===== src/rtl/word_split.sv =====
// word_split
//   Narrows a 32-bit datapath word into 5-bit slices for narrow consumers
//   (shift amounts, register indices) or for streaming a value out 5 bits at
//   a time. This is the inverse of the 5->32 zero-extender.
//
//   FULL mode  : every slice is emitted, least significant slice first.
//   TRUNC mode : only the low slice is emitted. out_ovf flags any discarded
//                nonzero bits above it.
//
//   The input and output sides do not overlap. A new word is accepted only
//   when the previous word has been fully drained. The minimum cost is
//   NSLICE+1 cycles per word in FULL mode and 2 cycles per word in TRUNC mode.
//
//   state | meaning
//   ------+--------------------------------------------------------------
//   IDLE  | waiting for a word; in_ready=1 (outside reset), out_valid=0
//   EMIT  | presenting shreg's low slice; in_ready=0, out_valid=1
//
// Ports
//   clk        in   rising-edge clock
//   rst        in   synchronous reset, active high
//   in_valid   in   in_word/in_trunc valid
//   in_ready   out  a word can be accepted this cycle
//   in_word    in   word to split
//   in_trunc   in   1 = TRUNC mode, 0 = FULL mode (sampled with the word)
//   out_valid  out  out_* fields valid
//   out_ready  in   consumer takes the current slice
//   out_slice  out  bits [OUT_W*out_idx +: OUT_W] of the word, zero padded
//   out_idx    out  slice index, 0..NSLICE-1
//   out_last   out  current slice is the final one for this word
//   out_ovf    out  TRUNC only: bits above the low slice were nonzero

module word_split #(
    parameter int IN_W  = 32,
    parameter int OUT_W = 5
) (
    input  logic             clk,
    input  logic             rst,
    input  logic             in_valid,
    output logic             in_ready,
    input  logic [IN_W-1:0]  in_word,
    input  logic             in_trunc,
    output logic             out_valid,
    input  logic             out_ready,
    output logic [OUT_W-1:0] out_slice,
    output logic [2:0]       out_idx,
    output logic             out_last,
    output logic             out_ovf
);

    localparam int         NSLICE   = (IN_W + OUT_W - 1) / OUT_W;
    localparam logic [2:0] LAST_IDX = 3'(NSLICE - 1);

    typedef enum logic {
        IDLE = 1'b0,
        EMIT = 1'b1
    } state_t;

    state_t          state;
    state_t          state_nxt;

    logic [IN_W-1:0] shreg;
    logic [2:0]      idx;
    logic            trunc_q;
    logic            ovf_q;

    logic            accept;
    logic            fire;
    logic            is_last;
    logic            ovf_in;

    // ------------------------------------------------------------------
    // Handshake decode
    // ------------------------------------------------------------------
    // in_ready is forced low while rst is high. This ensures that an upstream
    // producer never sees a handshake complete in a cycle that reset discards.
    always_comb begin
        in_ready = (state == IDLE) & ~rst;
        accept   = in_valid & in_ready;
        is_last  = trunc_q | (idx == LAST_IDX);
        fire     = (state == EMIT) & out_ready;
        ovf_in   = in_trunc & (|in_word[IN_W-1:OUT_W]);
    end

    // ------------------------------------------------------------------
    // FSM
    // ------------------------------------------------------------------
    always_ff @(posedge clk) begin
        if (rst) begin
            state <= IDLE;
        end else begin
            state <= state_nxt;
        end
    end

    always_comb begin
        state_nxt = state;
        case (state)
            IDLE: begin
                if (accept) begin
                    state_nxt = EMIT;
                end
            end
            EMIT: begin
                if (fire && is_last) begin
                    state_nxt = IDLE;
                end
            end
            default: state_nxt = IDLE;
        endcase
    end

    // ------------------------------------------------------------------
    // Datapath: shift register, slice index, latched mode and overflow
    // ------------------------------------------------------------------
    // The word shifts right with zero fill. As a result, the final slice
    // carries only the remaining top bits, and its upper bits are already 0.
    always_ff @(posedge clk) begin
        if (rst) begin
            shreg   <= '0;
            idx     <= '0;
            trunc_q <= 1'b0;
            ovf_q   <= 1'b0;
        end else if (accept) begin
            shreg   <= in_word;
            idx     <= '0;
            trunc_q <= in_trunc;
            ovf_q   <= ovf_in;
        end else if (fire && !is_last) begin
            shreg   <= shreg >> OUT_W;
            idx     <= idx + 3'd1;
        end
    end

    // ------------------------------------------------------------------
    // Outputs
    // ------------------------------------------------------------------
    // The output fields are gated with out_valid so that they read as zero
    // in IDLE. This holds after reset as well as after a word has drained.
    // While stalled, every field is a function of held registers only, so
    // all fields stay stable under backpressure.
    always_comb begin
        out_valid = (state == EMIT);
        out_slice = out_valid ? shreg[OUT_W-1:0] : '0;
        out_idx   = out_valid ? idx : 3'd0;
        out_last  = out_valid & is_last;
        out_ovf   = out_valid & ovf_q;
    end

endmodule


===== config.mk =====
export PLATFORM = asap7
export DESIGN_NAME = word_split
export DESIGN_NICKNAME = d
export VERILOG_FILES = /design/src/rtl/word_split.sv
export SDC_FILE = /design/constraint.sdc
export NUM_CORES = 1
export LEC_CHECK = 0
export BUFFER_PORTS_ARGS = -buffer_cell BUFx3_ASAP7_75t_R
export CAP_MARGIN = 10
export CORE_MARGIN = 1
export CORE_UTILIZATION = 38
export CORNER = TC
export DETAILED_ROUTE_END_ITERATION = 10
export GPL_ROUTABILITY_DRIVEN = 0
export HOLD_SLACK_MARGIN = 10.0
export PLACE_DENSITY = 0.65
export RECOVER_POWER = 25
export SLEW_MARGIN = 5
export SYNTH_ARGS = -nofsm -noshare
export SYNTH_HDL_FRONTEND = slang
export SYNTH_SLANG_ARGS = --single-unit

===== constraint.sdc =====
# times in ps, capacitances in fF
create_clock -name clk -period 550 [get_ports clk]
set_input_delay 55 -clock clk [delete_from_list [all_inputs] [get_ports clk]]
set_output_delay 55 -clock clk [all_outputs]
set_load 2 [all_outputs]

==> results of run 1 <==
sequential cells by signal, summed over array words and instances (netlist names):
name	count
shreg	32
out_valid	1
trunc_q	1
ovf_q	1
idx	3
per-layer routing:
layer / GRT usage / vias to the layer above / wire (µm)
M6: 0 / 0 / 0
M1: - / 882 / -
M3: 0.104 / 126 / 259
M2: 0.145 / 1159 / 239
M4: 0.0257 / 24 / 62
M5: 0.0188 / 0 / 20
M7: 0 / - / 0
per-stage QoR:
step | setup WS [ps] | area [µm²] | total power [mW] | cells
final | 180 | 34.9 | 0.181 | 327
after global routing | 163 | 34.9 | 0.187 | 327
after CTS | 172 | 35.1 | 0.182 | 327
after detailed placement | 207 | 34.3 | 0.139 | 319
after global placement | 211 | 34.3 | 0.139 | 319
after floorplan | 323 | 29.7 | 0.130 | 226
power groups by stage:
stage / Clock, mW / Sequential [mW] / Combinational [mW]
floorplan: 0 / 0.0984 / 0.0317
global placement: 0 / 0.0997 / 0.0393
detailed placement: 0 / 0.0997 / 0.0395
CTS: 0.0465 / 0.0961 / 0.0396
global route: 0.0489 / 0.0964 / 0.0413
finish: 0.0459 / 0.0960 / 0.0391
cells in the final DEF, fill, tap and decap left out:
master / n
NAND3x1: 27
AOI211x1: 5
BUFx4f: 3
OA21x2: 7
AND4x1: 1
AO32x1: 29
OR4x1: 4
AND2x2: 6
OR3x1: 2
AO21x1: 27
BUFx3: 39
AOI21x1: 1
AND3x1: 6
NOR2x1: 11
DFFHQNx1: 38
BUFx2: 15
OA31x2: 1
OR5x1: 3
XNOR2x2: 2
BUFx6f: 1
NAND2x1: 1
INVx1: 34
critical path: stages, from the launching register on:
cell and delay [ps]:
DFFHQNx1 68, INVx1 16, OA31x2 115, NOR2x1 31
BUFx3 28
logic make-up (layout without fill, tap and decap cells):
kind of cell / Yosys count / in the layout / synth area share
AO/OA/AOI/OAI: 70 / 70 / 0.259
AND/OR/NAND/NOR: 61 / 61 / 0.252
flip-flops: 38 / 38 / 0.374
buffers and inverters: 55 / 92 / 0.105
XOR/XNOR: 2 / 2 / 0.0108
area by class of cell:
| type | count | area [µm²] |
|---|---|---|
| clock buffer | 8 | 0.714 |
| fill | 411 | 41.2 |
| inverter | 34 | 1.49 |
| multi-input combinational | 133 | 15.5 |
| sequential | 38 | 11.1 |
| tap | 64 | 1.87 |
| timing repair buffer | 50 | 4.29 |
worst min-delay path by stage:
stage / startpoint / endpoint / slack (ps) / cells past startpoint
final: in_word[0] / shreg[0] / 14 / 2
after global routing: in_word[3] / shreg[3] / 12 / 2
after CTS: in_word[1] / shreg[1] / 14 / 2
after detailed placement: idx[0] / idx[0] / 58 / 1
after global placement: idx[0] / idx[0] / 57 / 1
after floorplan: idx[0] / idx[0] / 56 / 1
==> metrics, run 1 <==
status completed; Synth area leader DFFHQNx1; number of global-route vias before repair 1993; hold_buf cts 0; CTS tree done; worst vdd ir 1590 µV; reg2reg path depth 5; DR iter-0 viols 53; RSZ-0062 raised after global routing no; post-CTS setup repair buffer count 0; Die Wd between 10 and 15 µm; maxcap violations 0; share of cells above drive strength 1 0.281; FF-to-FF setup slack 188 ps; Critical Path End Type output pin; via/cell ratio around 6.7; pwr/cell area 5190 nW/µm²; # IOs 49; Synth area leaders DFFHQNx1 37%, NAND3x1 15%, AO32x1 11%; global-route usage over all layers 0.0596; DRC 0; Total Wirelength about 580 µm; Clk pin slew, worst setup/hold paths 36 ps; worst hold path type in -> reg; Critical path origin idx[0]; Die ar. approximately 120 µm²; Syn Area/Cell 0.131 µm²; Synth Instances about 230; Core Region between 70 and 80 µm²; Reg power frac 0.530; PostCTS Resize Cnt 0; fraction of registers with async set or reset after synthesis 0; Final HPWL DP 417 µm; IO Port Bufs 48; CTS Buf Count 5; register area share after synthesis 0.374; Vias between 2000 and 2500; Sw Ratio 0.286; Clock power frac 0.254; switching power 0.0518 mW; Yosys cell types 21; Clock Sinks 38; global-route wire length before repair 931 µm; Max Fclk 2.70 GHz; Seq cells post-synth 38; CP Data Arrival Time 315 ps; final design utilization 0.459; Starting Density 0.390; worst skew pair latency 53 ps; largest net degree at the start of global routing 50; relative max-transition margin 0.254; drt pass-1 iters 4; Critical Path End out_last; Antenna Violating Nets Remaining 0; Die Ht ~11 µm; Logic pwr share 0.216; Ys Warns 1; ANT cells 0; crit-path max FO 49; r2r startpoint out_valid; Tmin final roughly 370 ps; Final Skew 4.10 ps; Worst Path Required 495 ps; synthesized area about 30 µm²; fin crit share 0.672; leak pwr 28.5 nW; capture point of the worst reg-to-reg path shreg[20]; Hold Violations, Final 0; FP Rows 32; worst hold slack 14.1 ps; root buf cell BUFx2; wire length per cell between 1.5 and 2 µm; Int Pwr 0.129 mW; worst-margin pin slew around 240 ps; Crit Path Class reg -> out; setup_tns 0 ps; count leader, synth DFFHQNx1; final setup violation count 0; final net count 299; ys flop type DFFHQNx1; area delta synth->final 17.6%; Max Buffers Root-to-Sink 2; Yosys top cell area share 0.374; GRT overflow 0; final max-slew violation count 0; H-Tree Depth 2; Critical Path Start Type register; syn nets roughly 260; Commonest cells post-synth 38 x DFFHQNx1, 33 x INVx1, 29 x AO32x1, 27 x AO21x1, 27 x NAND3x1
(Power assumes the default switching activity.)
==> inputs of run 2 (changes only) <==
Clock period 550 ps to 344 ps, I/O delays scaled along.
==> run 2 against run 1 <==
Net effect: via count increased by 5.9%; global-route usage grew 0.39 points; register-to-register slack worse by 130 ps; combinational power increased by 90%; sequential power is 58% higher; die area unchanged; first-iteration DRC count grew 47%; flip-flop and latch count unchanged.
==> metrics, run 2 (same netlist as run 1, synthesis figures left out) <==
Clk pin slew, worst setup/hold paths 37 ps (about the same); worst hold start in_word[6]; FF-to-FF setup slack 58 ps (-130 ps); M2 WL 269 µm (+13%); CP Data Arrival Time 276 ps (-39 ps); hold_buf cts 31 (+31); final design utilization 0.507 (+0.0479); Tmin final 310 ps; Final HPWL DP 411 µm (-1.3%); Clock Sinks 38 (unchanged); final net count 346 (+16%); number of global-route vias before repair 2127 (+6.7%); Crit Path Class reg -> out; PostCTS Resize Cnt 0 (unchanged); r2r startpoint out_valid; H-Tree Depth 2 (unchanged); CTS tree done; ANT cells 0 (unchanged); Final Skew 6.01 ps (+1.91 ps); worst skew pair latency 54 ps (about the same); drt pass-1 iters 4 (unchanged); DRC 0 (unchanged); via/cell ratio 6.20 (-7.4%); Critical Path Start Type register; RSZ-0062 raised after global routing no; GRT overflow 0 (unchanged); crit-path max FO 62 (+27%); fin crit share 0.901; Total Wirelength 614 µm (+5.9%); Sw Ratio 0.283 (-0.00355); switching power 0.0861 mW (+66%); Clock power frac 0.258 (+0.004); area delta synth->final 29.9%; relative max-transition margin 0.505 (+0.252); Reg power frac 0.499 (-0.031); Die Ht 10.8 µm (unchanged); Critical path origin idx[0]; CTS Buf Count 5 (unchanged); Largest regs shreg (32), idx (3); Vias 2320 (+5.9%); final setup violation count 0 (unchanged); reg2reg path depth 4 (-1); wire length per cell 1.64 µm (-7.4%); most frequent cells in the layout 59 x BUFx2, 41 x BUFx3, 38 x DFFHQNx1, 34 x INVx1, 29 x AO32x1; M3 WL 272 µm (+5.0%); WL M4 46 µm (-26%); filler cell count 409 (-0.49%); worst-margin pin slew 158 ps (-80.5 ps); worst hold slack 12.4 ps (-1.64 ps); Biggest register shreg; leak pwr 32.4 nW (+14%); status completed; post-CTS setup repair buffer count 0 (unchanged); Max Fclk 3.23 GHz; Critical Path End Type output pin; IO Port Bufs 48 (unchanged); largest net degree at the start of global routing 63 (+26%); root buf cell BUFx2; worst slack, placed 75.7 ps (-132 ps); Critical Path End out_last; final max-slew violation count 0 (unchanged); Antenna Violating Nets Remaining 0 (unchanged); Die Wd 10.8 µm (unchanged); pwr/cell area 7910 nW/µm² (+52%); DR iter-0 viols 78 (+47%); Starting Density 0.390 (unchanged); most common library cell in the layout ignoring fill and taps BUFx2; Worst Path Required 310 ps (-185 ps); Logic pwr share 0.244 (+0.028); maxcap violations 0 (unchanged); global-route usage over all layers 0.0636 (+0.00393); max FFs per register 32 (unchanged); worst vdd ir 2090 µV (+32%); total chip power 0.305 mW (+68%); FP Rows 32 (unchanged); Worst Setup Slack, final 34.0 ps (-146 ps); Hold Violations, Final 0 (unchanged); share of cells above drive strength 1 0.390 (+0.109); worst hold path type in -> reg; global-route wire length before repair 1000 µm (+7.4%); Die ar. 117 µm² (unchanged); setup_tns 0 ps (unchanged); # IOs 49 (unchanged); capture point of the worst reg-to-reg path shreg[22]; Core Region 76.0 µm² (unchanged); Max Buffers Root-to-Sink 2 (unchanged); Int Pwr 0.219 mW (+69%)
## run 2: changes by cell type in the layout (fill, tap and decap cells not counted)
| cell | delta |
|---|---|
| BUFx2 | +44 |
| BUFx4f | -2 |
| BUFx10 | +1 |
| BUFx6f | +2 |
| BUFx3 | +2 |
## run 2: final cells by class
| cell class | instances | area [µm²] | share of cell area |
|---|---|---|---|
| multi-input combinational | 133 | 15.5 | 0.401 |
| timing repair buffer | 97 | 7.89 | 0.205 |
| clock buffer | 8 | 0.758 | 0.0197 |
| sequential | 38 | 11.1 | 0.288 |
| tap | 64 | 1.87 | 0.0484 |
| inverter | 34 | 1.49 | 0.0386 |
## run 2: worst min-delay path by stage
stage               cells past startpoint  slack [ps]   endpoint
floorplan                               1          41  shreg[11]
global placement                        2          57   shreg[0]
detailed placement                      2          57   shreg[1]
CTS                                     3          10  shreg[20]
global route                            3          10  shreg[24]
finish                                  3          12   shreg[6]
## run 2: critical path, cell delays in order (launching register included)
cell      delay [ps]
DFFHQNx1          69
INVx1             16
OA31x2            29
BUFx6f            39
NOR2x1            24
BUFx3             25
## run 2: layer usage
metal	part of all wire	global-route usage	up-vias
M6	0	0	0
M2	0.44	0.162	1199
M1	-	-	976
M3	0.44	0.108	117
M5	0.042	0.0226	0
M4	0.075	0.0204	28
M7	0	0	-
## run 2: through the flow
stage          instance area (µm²)  cells
2_1_floorplan                 29.7    226
3_3_place_gp                  34.8    323
3_5_place_dp                  34.8    323
4_1_cts                       37.8    362
5_1_grt                       38.5    374
6_report                      38.5    374
## run 2: power groups by stage
stage	Clock [mW]	Combinational [mW]	Sequential (mW)
floorplan	0	0.0506	0.157
global placement	0	0.0661	0.158
detailed placement	0	0.0663	0.158
CTS	0.0793	0.0726	0.152
global route	0.0832	0.0782	0.153
finish	0.0785	0.0742	0.152
==> inputs of run 3 (changes only) <==
Clock period 344 ps to 390 ps, I/O delays scaled along.
==> run 3 against run 2 <==
Net effect: sequential share of layout area is 0.82 points higher; largest power group unchanged; via count is 3.0% lower; flip-flop and latch count stayed put; global-route usage is 0.062 points higher; cell area is 2.8% lower; sequential power is 12% lower; count of clock-buffer cells in the layout stayed put; non-clock buffer count is 13 lower; largest cell class unchanged; utilization is 1.4 points lower; first-iteration DRC count is 22% higher; clock skew is 0.59 ps lower; power is 13% lower.
==> metrics, run 3 (same netlist as run 1, synthesis figures left out) <==
Max Fclk 3.07 GHz; global-route usage over all layers 0.0642 (+0.000615); hold_buf cts 30 (-3.2%); worst skew pair latency 53 ps (about the same); Critical Path Start Type register; Int Pwr 0.191 mW (-13%); via/cell ratio 6.23 (+0.48%); maxcap violations 0 (unchanged); Final HPWL DP 425 µm (+3.3%); CTS tree done; max FFs per register 32 (unchanged); FP Rows 32 (unchanged); number of global-route vias before repair 2131 (+0.19%); Clk pin slew, worst setup/hold paths 37 ps (about the same); Reg power frac 0.504 (+0.005); crit-path max FO 31 (-50%); final net count 333 (-3.8%); Tmin final roughly 330 ps; Crit Path Class reg -> reg; Die ar. 117 µm² (unchanged); most frequent cells in the layout 46 x BUFx2, 43 x BUFx3, 38 x DFFHQNx1, 34 x INVx1, 29 x AO32x1; largest net degree at the start of global routing 34 (-46%); Biggest register shreg; fin crit share 0.835; worst hold path type in -> reg; CP Data Arrival Time 365 ps (+90 ps); Die Wd 10.8 µm (unchanged); Logic pwr share 0.235 (-0.009); r2r startpoint idx[0]; Max Buffers Root-to-Sink 2 (unchanged); root buf cell BUFx2; leak pwr 31.3 nW (-3.5%); share of cells above drive strength 1 0.364 (-0.0267); H-Tree Depth 2 (unchanged); most common library cell in the layout ignoring fill and taps BUFx2; # IOs 49 (unchanged); final setup violation count 0 (unchanged); Die Ht 10.8 µm (unchanged); ANT cells 0 (unchanged); Vias 2250 (-3.0%); setup_tns 0 ps (unchanged); RSZ-0062 raised after global routing no; pwr/cell area 7100 nW/µm² (-10%); Worst Path Required 429 ps (+120 ps); relative max-transition margin 0.506 (+0.000634); CTS Buf Count 5 (unchanged); worst vdd ir 1600 µV (-24%); IO Port Bufs 48 (unchanged); wire length per cell 1.68 µm (+2.4%); post-CTS setup repair buffer count 0 (unchanged); Core Region 76.0 µm² (unchanged); DR iter-0 viols 95 (+22%); Clock power frac 0.260 (+0.002); worst hold slack 15.1 ps (+2.70 ps); GRT overflow 0 (unchanged); Antenna Violating Nets Remaining 0 (unchanged); worst-margin pin slew 158 ps (-0.203 ps); DRC 0 (unchanged); Critical path origin idx[0]; Largest regs shreg (32), idx (3); drt pass-1 iters 3 (-1); status completed; final max-slew violation count 0 (unchanged); worst hold start in_word[1]; PostCTS Resize Cnt 0 (unchanged); Sw Ratio 0.283 (about the same); Final Skew 5.42 ps (-0.589 ps); Critical Path End Type register; Hold Violations, Final 0 (unchanged); global-route wire length before repair 1010 µm (+1.1%); Clock Sinks 38 (unchanged); switching power 0.0752 mW (-13%); area delta synth->final 26.4%; Total Wirelength 607 µm (-1.1%); Starting Density 0.390 (unchanged)
-- run 3: changes by cell type in the layout (fill, tap and decap cells not counted) --
cell    previous run  this run
BUFx3             41        43
BUFx2             59        46
BUFx6f             3         1
-- run 3: path summary, 6_finish.rpt --
path | end | slack, ps | cells after the start
setup reg to reg | shreg[25] | 64 | 5
hold / removal | shreg[1] | 15 | 3
hold reg to reg | idx[0] | 57 | 1
setup / recovery | shreg[25] | 64 | 5
-- run 3: power groups by stage --
stage	clock network [mW]	logic, mW	registers [mW]
2_1_floorplan	0	0.0447	0.139
3_3_place_gp	0	0.0583	0.139
3_5_place_dp	0	0.0584	0.139
4_1_cts	0.0701	0.0638	0.134
5_1_grt	0.0730	0.0659	0.135
6_report	0.0692	0.0626	0.134
-- run 3: critical path, stage by stage, from the launching register on --
cell and delay, ps:
DFFHQNx1 70, INVx1 16, OA31x2 62, BUFx2 91
AO21x1 33, AO32x1 24
-- run 3: metal layers --
layer  routed length, µm  global-route usage  part of all wire  vias to the layer above
M1                     -                   -                 -                      950
M2                   270               0.159              0.44                     1163
M3                   277               0.115              0.46                      113
M4                    38              0.0184             0.063                       24
M5                    21              0.0215             0.035                        0
M6                     0                   0                 0                        0
M7                     0                   0                 0                        -
-- run 3: cell type report --
cell class | count | area (µm²)
multi-input combinational | 133 | 15.5
timing repair buffer | 84 | 6.82
fill | 436 | 38.6
sequential | 38 | 11.1
clock buffer | 8 | 0.758
tap | 64 | 1.87
inverter | 34 | 1.49
-- run 3: metrics by stage --
stage / area (µm²) / utilization / setup slack [ps] / std cells / power (mW)
global placement: 34.8 / 0.458 / 126 / 323 / 0.197
CTS: 37.7 / 0.496 / 99.3 / 361 / 0.268
finish: 37.5 / 0.493 / 64.3 / 361 / 0.266
detailed placement: 34.8 / 0.458 / 122 / 323 / 0.198
global route: 37.5 / 0.493 / 56.1 / 361 / 0.274
floorplan: 29.7 / - / 172 / 226 / 0.183
